===== config.mk =====
export PLATFORM = asap7
export DESIGN_NAME = timer_ctrl
export DESIGN_NICKNAME = d
export VERILOG_FILES = /design/src/rtl/timer_ctrl.sv
export SDC_FILE = /design/constraint.sdc
export NUM_CORES = 1
export LEC_CHECK = 0
export ABC_AREA = 0
export BUFFER_PORTS_ARGS = -buffer_cell BUFx4_ASAP7_75t_R
export CELL_PAD_IN_SITES_DETAIL_PLACEMENT = 0
export CELL_PAD_IN_SITES_GLOBAL_PLACEMENT = 1
export CORE_UTILIZATION = 40
export CORNER = TC
export CTS_BUF_LIST = BUFx4_ASAP7_75t_R BUFx8_ASAP7_75t_R
export DETAILED_ROUTE_END_ITERATION = 10
export PLACE_DENSITY = 0.72
export SLEW_MARGIN = 20
export SYNTH_ARGS = -nofsm -noshare
export SYNTH_HDL_FRONTEND = slang
export SYNTH_SLANG_ARGS = --single-unit

===== constraint.sdc =====
# times in ps, capacitances in fF
create_clock -name clk -period 1080 [get_ports clk]
set_input_delay 162 -clock clk [delete_from_list [all_inputs] [get_ports clk]]
set_output_delay 162 -clock clk [all_outputs]
set_load 3 [all_outputs]

===== src/rtl/timer_ctrl.sv =====
// Run/pause/clear controller for the seconds timer: button conditioning, tick prescaler,
// elapsed-seconds counter and DONE alarm. Define DEBOUNCE_EN to add a per-button stability filter.
module timer_ctrl #(
    parameter int unsigned CLK_SET     = 50_000_000,
    parameter int unsigned TIME_SET    = 99,
    parameter int unsigned CNT_W       = 8,
    parameter int unsigned ALARM_TICKS = 5,
    parameter int unsigned DB_CYCLES   = 1_000_000
) (
    input  logic             clk,
    input  logic             rstn,
    input  logic             btn_start,
    input  logic             btn_clear,
    output logic [CNT_W-1:0] count,
    output logic             tick,
    output logic             running,
    output logic             paused,
    output logic             done,
    output logic             alarm
);

    localparam int unsigned PSC_W  = (CLK_SET > 2) ? $clog2(CLK_SET) : 1;
    localparam int unsigned ACNT_W = (ALARM_TICKS > 1) ? $clog2(ALARM_TICKS + 1) : 1;

    localparam logic [PSC_W-1:0]  PSC_LAST  = PSC_W'(CLK_SET - 1);
    localparam logic [CNT_W-1:0]  CNT_TERM  = CNT_W'(TIME_SET);
    localparam logic [ACNT_W-1:0] ACNT_TERM = ACNT_W'(ALARM_TICKS);
    localparam logic              ALARM_ON  = (ALARM_TICKS != 0);

    typedef enum logic [1:0] {IDLE, RUN, PAUSE, DONE} state_t;

    // Configurations outside the supported range leave this marker block in the hierarchy
    if (CLK_SET < 2 || DB_CYCLES == 0) begin : g_unsupported_params
    end

    // Bit 0 is start, bit 1 is clear throughout the conditioning path
    logic [1:0] sync1, sync2, lvl, lvl_d;
    logic       start_p_c, clear_p_c;

    always_ff @(posedge clk or negedge rstn) begin
        if (!rstn) begin
            sync1 <= '0;
            sync2 <= '0;
            lvl_d <= '0;
        end else begin
            sync1 <= {btn_clear, btn_start};
            sync2 <= sync1;
            lvl_d <= lvl;
        end
    end

`ifdef DEBOUNCE_EN
    localparam int unsigned DB_W = (DB_CYCLES > 2) ? $clog2(DB_CYCLES) : 1;
    localparam logic [DB_W-1:0] DB_LAST = DB_W'(DB_CYCLES - 1);

    logic [DB_W-1:0] db_cnt [2];

    // Filtered level follows the synced level only after DB_CYCLES consecutive disagreeing samples
    always_ff @(posedge clk or negedge rstn) begin
        if (!rstn) begin
            lvl       <= '0;
            db_cnt[0] <= '0;
            db_cnt[1] <= '0;
        end else begin
            for (int i = 0; i < 2; i++) begin
                if (sync2[i] != lvl[i]) begin
                    if (db_cnt[i] == DB_LAST) begin
                        lvl[i]    <= sync2[i];
                        db_cnt[i] <= '0;
                    end else begin
                        db_cnt[i] <= db_cnt[i] + DB_W'(1);
                    end
                end else begin
                    db_cnt[i] <= '0;
                end
            end
        end
    end
`else
    assign lvl = sync2;
`endif

    assign start_p_c = lvl[0] & ~lvl_d[0];
    assign clear_p_c = lvl[1] & ~lvl_d[1];

    state_t              state, state_nxt;
    logic [PSC_W-1:0]    psc, psc_nxt;
    logic [ACNT_W-1:0]   acnt, acnt_nxt;
    logic [CNT_W-1:0]    count_nxt;
    logic                alarm_nxt, tick_nxt, wrap_c;

    always_ff @(posedge clk or negedge rstn) begin
        if (!rstn) begin
            state   <= IDLE;
            count   <= '0;
            psc     <= '0;
            acnt    <= '0;
            alarm   <= 1'b0;
            tick    <= 1'b0;
            running <= 1'b0;
            paused  <= 1'b0;
            done    <= 1'b0;
        end else begin
            state   <= state_nxt;
            count   <= count_nxt;
            psc     <= psc_nxt;
            acnt    <= acnt_nxt;
            alarm   <= alarm_nxt;
            tick    <= tick_nxt;
            running <= (state_nxt == RUN);
            paused  <= (state_nxt == PAUSE);
            done    <= (state_nxt == DONE);
        end
    end

    // Next state; clear overrides every other event in the same cycle
    always_comb begin
        state_nxt = state;
        count_nxt = count;
        psc_nxt   = psc;
        acnt_nxt  = acnt;
        alarm_nxt = alarm;
        wrap_c    = ((state == RUN) || (state == DONE)) && (psc == PSC_LAST);

        case (state)
            IDLE: begin
                psc_nxt = '0;
                if (start_p_c) begin
                    count_nxt = '0;
                    if (TIME_SET == 0) begin
                        state_nxt = DONE;
                        alarm_nxt = ALARM_ON;
                        acnt_nxt  = '0;
                    end else begin
                        state_nxt = RUN;
                    end
                end
            end
            RUN: begin
                psc_nxt = wrap_c ? '0 : psc + PSC_W'(1);
                if (wrap_c) begin
                    if (count != CNT_TERM) begin
                        count_nxt = count + CNT_W'(1);
                    end
                    if (count == CNT_TERM || count + CNT_W'(1) == CNT_TERM) begin
                        state_nxt = DONE;
                        alarm_nxt = ALARM_ON;
                        acnt_nxt  = '0;
                    end
                end
                // A pause coinciding with the final tick loses to DONE so count cannot exceed TIME_SET
                if (start_p_c && state_nxt == RUN) begin
                    state_nxt = PAUSE;
                end
            end
            PAUSE: begin
                if (start_p_c) begin
                    state_nxt = RUN;
                end
            end
            DONE: begin
                psc_nxt = wrap_c ? '0 : psc + PSC_W'(1);
                if (wrap_c && alarm) begin
                    acnt_nxt = acnt + ACNT_W'(1);
                    if (acnt + ACNT_W'(1) == ACNT_TERM) begin
                        alarm_nxt = 1'b0;
                    end
                end
                if (start_p_c) begin
                    state_nxt = RUN;
                    count_nxt = '0;
                    psc_nxt   = '0;
                    acnt_nxt  = '0;
                    alarm_nxt = 1'b0;
                end
            end
            default: state_nxt = IDLE;
        endcase

        if (clear_p_c) begin
            state_nxt = IDLE;
            count_nxt = '0;
            psc_nxt   = '0;
            acnt_nxt  = '0;
            alarm_nxt = 1'b0;
        end

        // Registered tick lines up with the cycle in which psc sits at its last value
        tick_nxt = ((state_nxt == RUN) || (state_nxt == DONE)) && (psc_nxt == PSC_LAST);
    end

endmodule


==> results list, run 1 <==
- The flow ran to the end, and the final reports show no timing, DRC or antenna violations.
* Top post-synthesis cells by area: DFFASRHQNx1_ASAP7_75t_R, AO21x1_ASAP7_75t_R, INVx1_ASAP7_75t_R, OR4x1_ASAP7_75t_R, OR3x1_ASAP7_75t_R
* Slew Limit Headroom: 0.5612
- Vias per Instance: 7.055
* IO Pins: 17
- Chip height: 12.60 um
* First-iteration detailed-routing DRC count: around 70
- Setup repair after global routing missed its margin: no
* Clock Skew: 4.215 ps
- The worst setup path is captured at a flop.
* Setup Crit Path Kind: flop to flop
* Most frequent cells after synthesis: DFFASRHQNx1_ASAP7_75t_R, INVx1_ASAP7_75t_R, AO21x1_ASAP7_75t_R
- Buffers on Ports: 16
* FMAX: 2055 MHz
- Overall track demand over capacity in global routing: 0.06876
* Slew at the pin with the worst max-slew slack: 140.4 ps
- Cell area after synthesis: 44.95 sq um
- Min Hold Slack: 46.02 ps
- After synthesis, the mean cell area works out to 0.1338 sq um.
* Starting density of the core: 0.4161
* Switching share of total power: 0.3866
- CTS buffer count: 5
- The tool flagged a number of max-cap violations equal to 0.
* Total number of clock tree sinks: 50
- The repair_antennas step left the layout with diodes totalling 0.
- DRC violation count after routing: 0
* Cell type contributing the most total cell area after synthesis: DFFASRHQNx1_ASAP7_75t_R
- Clock tree synthesis selected as its root buffer the cell BUFx4_ASAP7_75t_R.
- Overflow left after global routing: 0
- For the worst-skew pair, the clock arrives at the later sink with an insertion delay of 60 ps.
- Number of distinct library cells after synthesis: 35
* Setup-failing EPs final: 0
- Post-CTS Setup Inserts: 0
* Top FF cell, synth: DFFASRHQNx1_ASAP7_75t_R
- Crit path setup slack, layout: 593.5 ps
* Pre-CTS setup slack: 597.0 ps
* Number of cell rows: 38
- STA classifies the critical path startpoint as a flop.
- The share of total power dissipated in the clock network is 0.339.
- After detailed routing, the average wire length per cell comes to 1.890 um.
- Detailed-routing iteration count for the pre-antenna-repair pass: 2
- The H-tree was split into 2 levels.
* CP arrival: 532 ps
- Synth warnings: 1
* Gates resized, CTS repair: 0
- The final max-slew violation count came to 0.
* Logic pwr share: 0.236
- For this block, the routed nets add up to 894 um of wire.
* Sum of negative setup slack: 0 ps
* Synthesized instance count: between 300 and 400
- The completed layout was analyzed and its total power is approximately 0.000094 W.
- The number of global-route vias before repair was a little under 3000.
- Maximum clock path buffer count: 2
- Share of the yosys chip area belonging to registers: 0.4217
- Fraction of layout cells with a size suffix above 1: 0.1940
- Net switching power: 0.00003617 W
- The share of total power dissipated in sequential elements is 0.425.
- Async set or reset register ratio after synthesis: 1.000
- Once detailed placement completed, the half-perimeter wirelength came to 659.3 um.
- Worst-path maximum fanout: 17
* Required time of the worst setup path: 1125 ps
* Post-CTS clock slew at the launch and capture registers of the worst setup and hold paths: 30 ps
- The first global-routing pass estimated 1.446 mm of wire.
- In the finished design, the share of the clock period the worst path needs comes to 0.4505.
* Largest net degree at the start of global routing: 51
* Via Count: approximately 3300
* P_int: around 0.000057 W
- TritonCTS built the clock tree.
- Final weighted congestion of routability-driven global placement: between 0.5 and 0.6
* Share of Yosys cell area claimed by the top area cell type: 0.4217
- Antenna Violating Nets Remaining: 0
- The number of hold violations in the final report came to 0.
* Hold bufs inserted after CTS: 0
* Leak pwr: 35.22 nW
- The die covers around 160 sq um.
- Compared with the post-synthesis result, the final layout area differs by 13.17%.
- The total area inside the core boundary comes to 108.0 sq um.
- DIE WIDTH: about 13 um
- The synthesized design contains 50 register bits.
- Pwr per Cell Area: 1839 nW/um^2
* Peak supply drop: just over 0.6 mV
- Class of the tightest hold or removal check: flop to flop
* Final nets: 400
- The smallest clock period supported by the final layout is computed as about 490 ps.
==> routing by layer <==
| layer | vias to the layer above | routed length (um) | GRT usage | share of wire |
|---|---|---|---|---|
| M1 | 1252 | - | - | - |
| M7 | - | 0 | 0 | 0 |
| M2 | 1911 | 353 | 0.1630 | 0.39 |
| M4 | 18 | 68 | 0.01553 | 0.076 |
| M6 | 0 | 0 | 0 | 0 |
| M5 | 0 | 9 | 0.01043 | 0.010 |
| M3 | 156 | 463 | 0.1447 | 0.52 |
==> state kept, by name, summed over array words and instances, names as in the netlist, 2 cells and up <==
name and count:
psc 26, acnt 3, count 8, sync1 2
state 2, lvl 2, lvl_d 2
==> cells by family (layout without fill, tap and decap cells) <==
logic type / Yosys count / after routing / synth area share
buffers and inverters: 62 / 74 / 0.07006
AOI/OAI and AO/OA: 83 / 83 / 0.2073
DFF: 50 / 50 / 0.4217
other: 1 / 50 / 0.0009731
and+or+nand+nor: 140 / 140 / 0.3000
==> worst max-delay path, cell delays in order (launching register included) <==
cell and delay (ps):
DFFASRHQNx1_ASAP7_75t_R 93, AND4x1_ASAP7_75t_R 42, AND5x1_ASAP7_75t_R 41, AND5x1_ASAP7_75t_R 97
OR2x2_ASAP7_75t_R 55, OA22x2_ASAP7_75t_R 29, AND5x1_ASAP7_75t_R 39, AND4x1_ASAP7_75t_R 33
AND5x2_ASAP7_75t_R 39
==> power groups by stage <==
stage / Sequential [W] / Clock, W / Combinational, W
after CTS: 0.0000398 / 0.0000324 / 0.0000220
final: 0.0000398 / 0.0000317 / 0.0000220
after floorplan: 0.0000387 / 0 / 0.0000207
after global placement: 0.0000410 / 0 / 0.0000219
after detailed placement: 0.0000410 / 0 / 0.0000220
after global routing: 0.0000401 / 0.0000340 / 0.0000232
==> placed cells by master (no fill, tap or decap), types with 2 or more instances in the layout <==
| cell type | count |
|---|---|
| BUFx4_ASAP7_75t_R | 21 |
| AND4x1_ASAP7_75t_R | 10 |
| NOR3x1_ASAP7_75t_R | 2 |
| DFFASRHQNx1_ASAP7_75t_R | 50 |
| AOI211x1_ASAP7_75t_R | 2 |
| AND2x2_ASAP7_75t_R | 15 |
| OR3x1_ASAP7_75t_R | 21 |
| OR5x1_ASAP7_75t_R | 7 |
| AO22x1_ASAP7_75t_R | 2 |
| NOR2x1_ASAP7_75t_R | 20 |
| OA21x2_ASAP7_75t_R | 13 |
| NAND2x1_ASAP7_75t_R | 14 |
| OA211x2_ASAP7_75t_R | 3 |
| OAI21x1_ASAP7_75t_R | 9 |
| AO32x1_ASAP7_75t_R | 2 |
| INVx1_ASAP7_75t_R | 50 |
| OR4x1_ASAP7_75t_R | 20 |
| AO21x1_ASAP7_75t_R | 31 |
| TIEHIx1_ASAP7_75t_R | 50 |
| AO221x1_ASAP7_75t_R | 2 |
| AOI21x1_ASAP7_75t_R | 12 |
| AND5x1_ASAP7_75t_R | 5 |
| INVx5_ASAP7_75t_R | 2 |
| AND3x1_ASAP7_75t_R | 8 |
| OA31x2_ASAP7_75t_R | 2 |
| OR2x2_ASAP7_75t_R | 15 |
==> worst paths after layout <==
path,from,end,slack (ps),cells past startpoint
worst max-delay path,psc[18],tick,593,8
worst max register to register,psc[18],tick,593,8
worst min-delay path,sync1[0],lvl[0],46,1
max in group asynchronous,rstn,psc[23],926,1
worst min register to register,sync1[0],lvl[0],46,1
min in group asynchronous,rstn,psc[9],119,1
==> final cells by class <==
| type | count | area (sq um) |
|---|---|---|
| fillers | 588 | 57.17 |
| well taps | 76 | 2.216 |
| flip-flops and latches | 50 | 18.95 |
| clock inverters | 2 | 0.2041 |
| tie cells | 50 | 2.187 |
| multi-input cells | 223 | 22.80 |
| clock buffers | 6 | 0.6853 |
| repair buffers | 16 | 1.633 |
| inverters | 50 | 2.187 |
==> metrics by stage <==
step / cells / cell area (sq um) / util
2_1_floorplan: 385 / 47.09 / -
3_3_place_gp: 465 / 49.98 / 0.4626
3_5_place_dp: 465 / 49.98 / 0.4626
4_1_cts: 473 / 50.87 / 0.4709
5_1_grt: 473 / 50.87 / 0.4709
6_report: 473 / 50.87 / 0.4709
No activity file was read; power rests on OpenSTA's default activity.
==> run 2, diff against run 1 <==
--- a/config.mk
+++ b/config.mk
@@ -5,7 +5,7 @@
 export SDC_FILE = /design/constraint.sdc
 export NUM_CORES = 1
 export LEC_CHECK = 0
-export ABC_AREA = 0
+export ABC_AREA = 1
 export BUFFER_PORTS_ARGS = -buffer_cell BUFx4_ASAP7_75t_R
 export CELL_PAD_IN_SITES_DETAIL_PLACEMENT = 0
 export CELL_PAD_IN_SITES_GLOBAL_PLACEMENT = 1
==> constraint.sdc (replaced) <==
# times in ps, capacitances in fF
create_clock -name clk -period 485 [get_ports clk]
set_input_delay 72.75 -clock clk [delete_from_list [all_inputs] [get_ports clk]]
set_output_delay 72.75 -clock clk [all_outputs]
set_load 3 [all_outputs]
==> results list, run 2 <==
* DIE WIDTH: 13.50 um
- Core ar.: 129.8 sq um
- Pwr per Cell Area: roughly 3700 nW/um^2
- STA classifies the critical path startpoint as a flop.
* Share of the yosys chip area belonging to registers: 0.3585
- Leading registers by flop count: psc (26), count (8), acnt (3)
- Entering global routing, the biggest net connects 51 pins.
- Fraction of layout cells with a size suffix above 1: 0.2037
- CTS buffer count: 5
* Main combinational cell family by area after synthesis: simple AND/OR/NAND/NOR gates
- Sequential fraction of design power: 0.411
- Most frequent standard cell in the layout excluding fill and tap cells: INVx1_ASAP7_75t_R
- For this block, the routed nets add up to between 1 and 1.5 mm of wire.
- FMAX: 2736 MHz
- For this run, design rule violations remaining after detail routing come to 0.
* CP arrival: a little over 400 ps
* Leak pwr: 42.15 nW
- Final critical-path share of the clock period: 0.7536
- After synthesis, the cell types taking the most area are DFFASRHQNx1_ASAP7_75t_R, NOR2x1_ASAP7_75t_R, NAND2x1_ASAP7_75t_R, AND2x2_ASAP7_75t_R, INVx1_ASAP7_75t_R.
* Outcome: complete, no violations
- Area added between synthesis and finish: 12.80%
* Via Count: 3570
* Total number of clock tree sinks: 50
- Excluding fillers, the count of instances in the completed layout stands at 565.
- Summed over all failing endpoints, the final setup total negative slack is 0 ps.
- Of the total power, combinational logic draws 0.266.
- Max-slew violation count: 0
- Among all flip-flop cells after synthesis, the most frequent one is DFFASRHQNx1_ASAP7_75t_R.
- In the final routing, the length of wire on M2 measures roughly 440 um.
- The number of global-route vias before repair came to 3330.
- Buffer and inverter count on the worst path: 2
- Pin placement for this block handled 17 I/O pins.
- Die area: 182.1 sq um
- The startpoint identified for the worst register-to-register timing path is state[0].
* Wire length of the first global-routing pass: roughly 1.7 mm
- Buffers on Ports: 16
* Mapped Avg Cell Area: 0.1283 sq um
- The number of hold violations in the final report is 0.
- CP Cell Sequence: INVx2 > NAND2x2 > NAND2x1 > INVx1 > AOI21x1 > OAI21x1 > OAI21x1 > NAND2x1 > NOR2x1 > NAND3x1 > NOR3x1
* Vias per Instance: roughly 6.3
- The floorplan step set the die height to 13.50 um.
- The congestion estimate from routability-driven global placement came to 0.5730.
- Sort of element at the end of the critical path: flop
- For this design, the CTS-stage hold fixing added 0 buffers.
* Maximum capacitance violations: 0
- After global routing the overflow that remains totals 0.
* Switching share of total power: 0.4243
* Class of the tightest hold or removal check: input port to flop
- TritonCTS built the clock tree.
* Yosys reg bits: 50
* Slowest CP cell: DFFASRHQNx1_ASAP7_75t_R
- Wire segments on M4 add up to ~73 um in the final route.
- Setup slack on the worst flop-to-flop path: 120 ps
- Share of Yosys cell area claimed by the top area cell type: 0.3585
* Setup Crit Path Kind: flop to flop
- Cell type contributing the most total cell area after synthesis: DFFASRHQNx1_ASAP7_75t_R
- Number of distinct library cells after synthesis: 31
- For this run, the total global-route usage over all layers was measured as 0.07523.
- Cells on Worst Hold Path: 1
- In this run the post-CTS setup repair buffer count came out at 0.
- The completed layout was analyzed and its total power is between 0.0002 and 0.00025 W.
- For the worst-skew pair, the clock arrives at the later sink with an insertion delay of 63 ps.
- Async set or reset register ratio after synthesis: 1.000
- Setup-failing EPs final: 0
* Most frequent cells after synthesis: INVx1_ASAP7_75t_R, NOR2x1_ASAP7_75t_R, DFFASRHQNx1_ASAP7_75t_R
- Starting density of the core: 0.4072
- Synth warnings: 1
- Cell at the root of the clock tree: BUFx4_ASAP7_75t_R
- The path with the worst hold slack has its endpoint at sync1[1].
- Post-CTS clock slew at the launch and capture registers of the worst setup and hold paths: around 33 ps
- Max FFs per register: 26
- Xor/xnor cell area share of the yosys netlist: 0.03944
* Net switching power: 0.00009293 W
- In this run the most critical hold path is launched from btn_clear.
- Reg-to-reg endpoint: tick
- After detailed routing, the average wire length per cell comes to 1.876 um.
- The worst register-to-register path has a depth of 11.
- The net count of the finished layout is between 400 and 500.
* Detailed-routing iteration count for the pre-antenna-repair pass: 3
- Detailed placement finished with a half-perimeter wire length of roughly 820 um.
* ANT cells: 0
- H-Tree Depth: 2
- Clock Skew: approximately 6 ps
* First-iteration detailed-routing DRC count: 69
- Part of the total power dissipated in the clock network: 0.323
- Peak supply drop: roughly 1.9 mV
* Pre-CTS setup slack: between 100 and 150 ps
- Counting along the longest clock path gives a buffer depth of 2.
* Antenna Violating Nets Remaining: 0
* Utilization of the core after routing: 0.4593
* Setup repair after global routing missed its margin: no
- Area share of fa/ha/maj cells after synthesis: 0
- Worst path top cell family by delay: simple AND/OR/NAND/NOR gates
- At the worst endpoint, the required time is 530 ps.
- For the pin with the worst max-slew slack, the measured transition is 131.0 ps.
- DR WL M3: 526 um
- Register with the highest flop count: psc
- Of the total synthesized cell area, the portion taken by AND, OR, NAND and NOR gates is 0.3784.
- Crit path setup slack, layout: 119.5 ps
- Most repeated cell in the gate-level netlist after synthesis: INVx1_ASAP7_75t_R
* Cell area after synthesis: 52.87 sq um
- Counting every instance in the synthesized netlist gives around 400.
- Slew Limit Headroom: 0.5908
- Row generation in the floorplan step produced 42 rows.
* Top library cells by usage in the layout, fill and taps aside: INVx1_ASAP7_75t_R, NOR2x1_ASAP7_75t_R, DFFASRHQNx1_ASAP7_75t_R, TIEHIx1_ASAP7_75t_R, NAND2x1_ASAP7_75t_R
* Compound-gate portion of the synthesized area: 0.1558
* Cell total after placement: approximately 560
- In this run, post-CTS repair resized a total of 0 instances.
* Min cycle time layout: 365.5 ps
- Slowest Stage Delay on Critical Path: approximately 86 ps
- Along the worst path, the maximum fanout reaches 7.
- P_int: about 0.00013 W
==> run 2: cell count changes after synthesis, moves of 14 or more <==
cell                 delta
OR4x1_ASAP7_75t_R      -19
AND2x2_ASAP7_75t_R     +16
NOR2x1_ASAP7_75t_R     +39
OR3x1_ASAP7_75t_R      -18
OR2x2_ASAP7_75t_R      -15
AND3x1_ASAP7_75t_R     +14
AO21x1_ASAP7_75t_R     -14
NAND2x1_ASAP7_75t_R    +32
==> run 2: kinds of logic after synthesis <==
group / count (synthesis)
flops: 50
other cells: 1
simple gates: 200
xor+xnor: 13
buf+inv: 74
compound gates: 74
==> run 2: power groups by stage <==
stage,combinational (W),sequential (W),clock (W)
after detailed placement,0.0000583,0.0000926,0
after global placement,0.0000575,0.0000924,0
after CTS,0.0000584,0.0000899,0.0000732
after global routing,0.0000618,0.0000903,0.0000770
final,0.0000583,0.0000900,0.0000707
after floorplan,0.0000473,0.0000919,0
==> run 2: final cells by class <==
class | count | area (sq um)
clock buffer | 5 | 0.5103
clock inverter | 3 | 0.3499
fill | 714 | 70.19
inverter | 69 | 3.135
multi-input combinational | 287 | 30.33
sequential | 50 | 18.95
tap | 84 | 2.449
tie | 50 | 2.187
timing repair buffer | 17 | 1.720
==> run 2: layer usage <==
layer  part of all wire  global-route usage
M7                    0                   0
M6                    0                   0
M5                0.016             0.01547
M4                0.069             0.01965
M3                 0.50              0.1536
M2                 0.42              0.1774
==> run 2: stage by stage <==
step	instance area, sq um	hold slack (ps)
after floorplan	55.01	46.63
after global placement	58.77	47.20
after detailed placement	58.77	48.59
after CTS	59.63	10.53
after global routing	59.63	6.233
final	59.63	12.51
==> run 2: worst max-delay path by stage <==
stage	from	endpoint	slack, ps	cells after the start
finish	state[0]	tick	120	11
global placement	state[0]	tick	137	11
global route	state[0]	tick	103	11
CTS	state[0]	tick	124	10
floorplan	state[0]	tick	164	11
detailed placement	state[0]	tick	128	11
==> run 3, diff against run 2 <==
==> constraint.sdc (replaced) <==
# times in ps, capacitances in fF
create_clock -name clk -period 350 [get_ports clk]
set_input_delay 52.5 -clock clk [delete_from_list [all_inputs] [get_ports clk]]
set_output_delay 52.5 -clock clk [all_outputs]
set_load 3 [all_outputs]
==> results list, run 3 (same netlist as run 2, synthesis figures left out) <==
- Cell at the root of the clock tree: BUFx4_ASAP7_75t_R
* DR WL M3: 517 um
* Max-slew violation count: 0
- Of the total power, the clock network draws 0.303.
- TritonCTS created 5 clock buffers.
* Via count of the first global-routing pass: about 3400
- Wire length of the first global-routing pass: between 1.5 and 2 mm
- TritonCTS built the clock tree.
- The setup path with the least slack is of type flop to flop.
- For the finished layout, the period the worst path requires is about 330 ps.
- The worst setup path is launched from a flop.
- Post-CTS clock slew at the launch and capture registers of the worst setup and hold paths: 32 ps
* Class of the tightest hold or removal check: input port to async pin
- Worst r2r src: psc[1]
* Wirelength per Cell: about 1.8 um
- The run finished with clean final reports.
- P_int: 0.0001824 W
- Setup slack closes at approximately 22 ps.
- Switching share of total power: 0.4136
- Chip height: 13.50 um
- IO Pins: 17
- Entering global routing, the biggest net connects 51 pins.
- The clock arrives with 5.643 ps of skew.
- Counting the fill cells in the layout gives slightly below 700.
- The core region is roughly 130 sq um.
* Number of cell rows: 42
- Wire segments on M4 add up to 54 um in the final route.
- Critical Path Source: psc[1]
- ANT cells: 0
- Sequential fraction of design power: 0.395
- The clock tree synthesis step divided the H-tree into 2 levels.
- Pre-CTS setup slack: 6.134 ps
* Leading registers by flop count: psc (26), count (8), acnt (3)
- Of the total power, combinational logic draws 0.302.
- Setup-failing EPs final: 0
- Clock latency on the worst-skew pair: about 62 ps
* First-iteration detailed-routing DRC count: 62
- For this configuration, the core starts out at a cell density of 0.4072.
* DRC violation count after routing: 0
* Sum of negative setup slack: 0 ps
- Cell total after placement: 572
- Overall power after layout: 0.0003111 W
* Buffers on Ports: 16
- The total overflow left after global routing is 0.
- For this design, the sink count on the clock tree is 50.
- FMAX: between 3000 and 4000 MHz
- Most frequent standard cell in the layout excluding fill and tap cells: INVx1_ASAP7_75t_R
* Sort of element at the end of the critical path: flop
- Net switching power: 0.0001287 W
- Register with the highest flop count: psc
- The clock passes through at most 2 buffers.
- The register with the most flip-flops in the layout has 26 of them.
- Area added between synthesis and finish: 17.02%
- Slew at the pin with the worst max-slew slack: roughly 140 ps
- Final nets: 509
- HPWL Detailed: 811.4 um
- Maximum capacitance violations: 0
* Leak pwr: 46.14 nW
- The congestion estimate from routability-driven global placement came to 0.5691.
- The number of hold violations in the final report was 0.
- Across every metal layer, demand over resource in global routing totals 0.07291.
- Detailed-routing iteration count for the pre-antenna-repair pass: 3
* Pwr per Cell Area: 5029 nW/um^2
* Die area: 182.1 sq um
- Top library cells by usage in the layout, fill and taps aside: INVx1_ASAP7_75t_R, NOR2x1_ASAP7_75t_R, DFFASRHQNx1_ASAP7_75t_R, TIEHIx1_ASAP7_75t_R, NAND2x1_ASAP7_75t_R
* Finished Layout Cells: 590
* Vias per Instance: 6.258
* M2 Wirelength: 446 um
* DIE WIDTH: ~13 um
- The count of nets left with antenna violations once routing finished came out at 0.
- IR analysis of the VDD net gives a maximum drop of 2.183 mV.
* Fraction of layout cells with a size suffix above 1: 0.2451
- Via Count: 3692
* CP arrival: about 370 ps
- Dividing the final minimum period by the clock period gives 0.9382.
* Slew Limit Headroom: 0.5682
* Routed wire length: 1.033 mm
* Required time of the worst setup path: ~390 ps
- Worst-path maximum fanout: 6
* Setup repair after global routing missed its margin: no
run 3: changes by cell type in the layout (fill, tap and decap cells not counted), moves of 2 or more:
cell | before | now
BUFx3_ASAP7_75t_R | 1 | 23
INVx6_ASAP7_75t_R | 0 | 2
BUFx2_ASAP7_75t_R | 0 | 2
INVx5_ASAP7_75t_R | 2 | 0
run 3: stage by stage:
stage                     area [sq um]  utilization  hold WS, ps
after global routing             61.86       0.4765        4.898
after global placement           60.08       0.4628        47.00
after detailed placement         60.08       0.4628        47.40
after CTS                        61.05       0.4702        8.575
after floorplan                  55.01            -        31.34
final                            61.86       0.4765        1.708
run 3: final timing paths:
path	slack (ps)	cells after the start	to
max reg2reg	22	11	tick
min	2	1	count[2]
max in group asynchronous	306	1	psc[7]
min reg2reg	46	1	lvl[0]
max	22	11	tick
min in group clk	10	2	sync1[1]
run 3: power by group through the flow:
stage / registers (W) / logic (W) / clock network (W)
2_1_floorplan: 0.000127 / 0.0000655 / 0
3_3_place_gp: 0.000126 / 0.0000875 / 0
3_5_place_dp: 0.000127 / 0.0000878 / 0
4_1_cts: 0.000123 / 0.0000884 / 0.0000976
5_1_grt: 0.000123 / 0.0000995 / 0.000102
6_report: 0.000123 / 0.0000939 / 0.0000944
run 3: routing by layer:
layer,up-vias,share of wire,global-route usage
M4,21,0.052,0.01833
M5,0,0.015,0.01500
M6,0,0,0
M3,135,0.50,0.1467
M7,-,0,0
M1,1440,-,-
M2,2096,0.43,0.1751
run 3: critical path, cell delays in order, from the launching register on:
cell and delay (ps):
DFFASRHQNx1_ASAP7_75t_R 73, NOR2x2_ASAP7_75t_R 29, NAND2x2_ASAP7_75t_R 27, NOR2x2_ASAP7_75t_R 22, NAND2x2_ASAP7_75t_R 22, NOR2x2_ASAP7_75t_R 24, NAND2x2_ASAP7_75t_R 20, NOR2x2_ASAP7_75t_R 16
AO21x1_ASAP7_75t_R 26, OAI21x1_ASAP7_75t_R 18, NAND3x1_ASAP7_75t_R 15, NOR3x1_ASAP7_75t_R 15
run 3: what timing repair did:
action,in CTS,in global routing
hold endpoints to repair,2,0
setup buffers,0,8
gates resized for setup,0,1
endpoints found under the setup margin,0,1
hold buffers,2,0
run 3: cell type report:
class | instances | area [sq um] | share of cell area
inverter | 69 | 3.135 | 0.05067
clock inverter | 3 | 0.3062 | 0.004949
tap | 84 | 2.449 | 0.03959
multi-input combinational | 287 | 30.38 | 0.4912
timing repair buffer | 42 | 3.937 | 0.06363
clock buffer | 5 | 0.5103 | 0.008249
sequential | 50 | 18.95 | 0.3064
tie | 50 | 2.187 | 0.03535
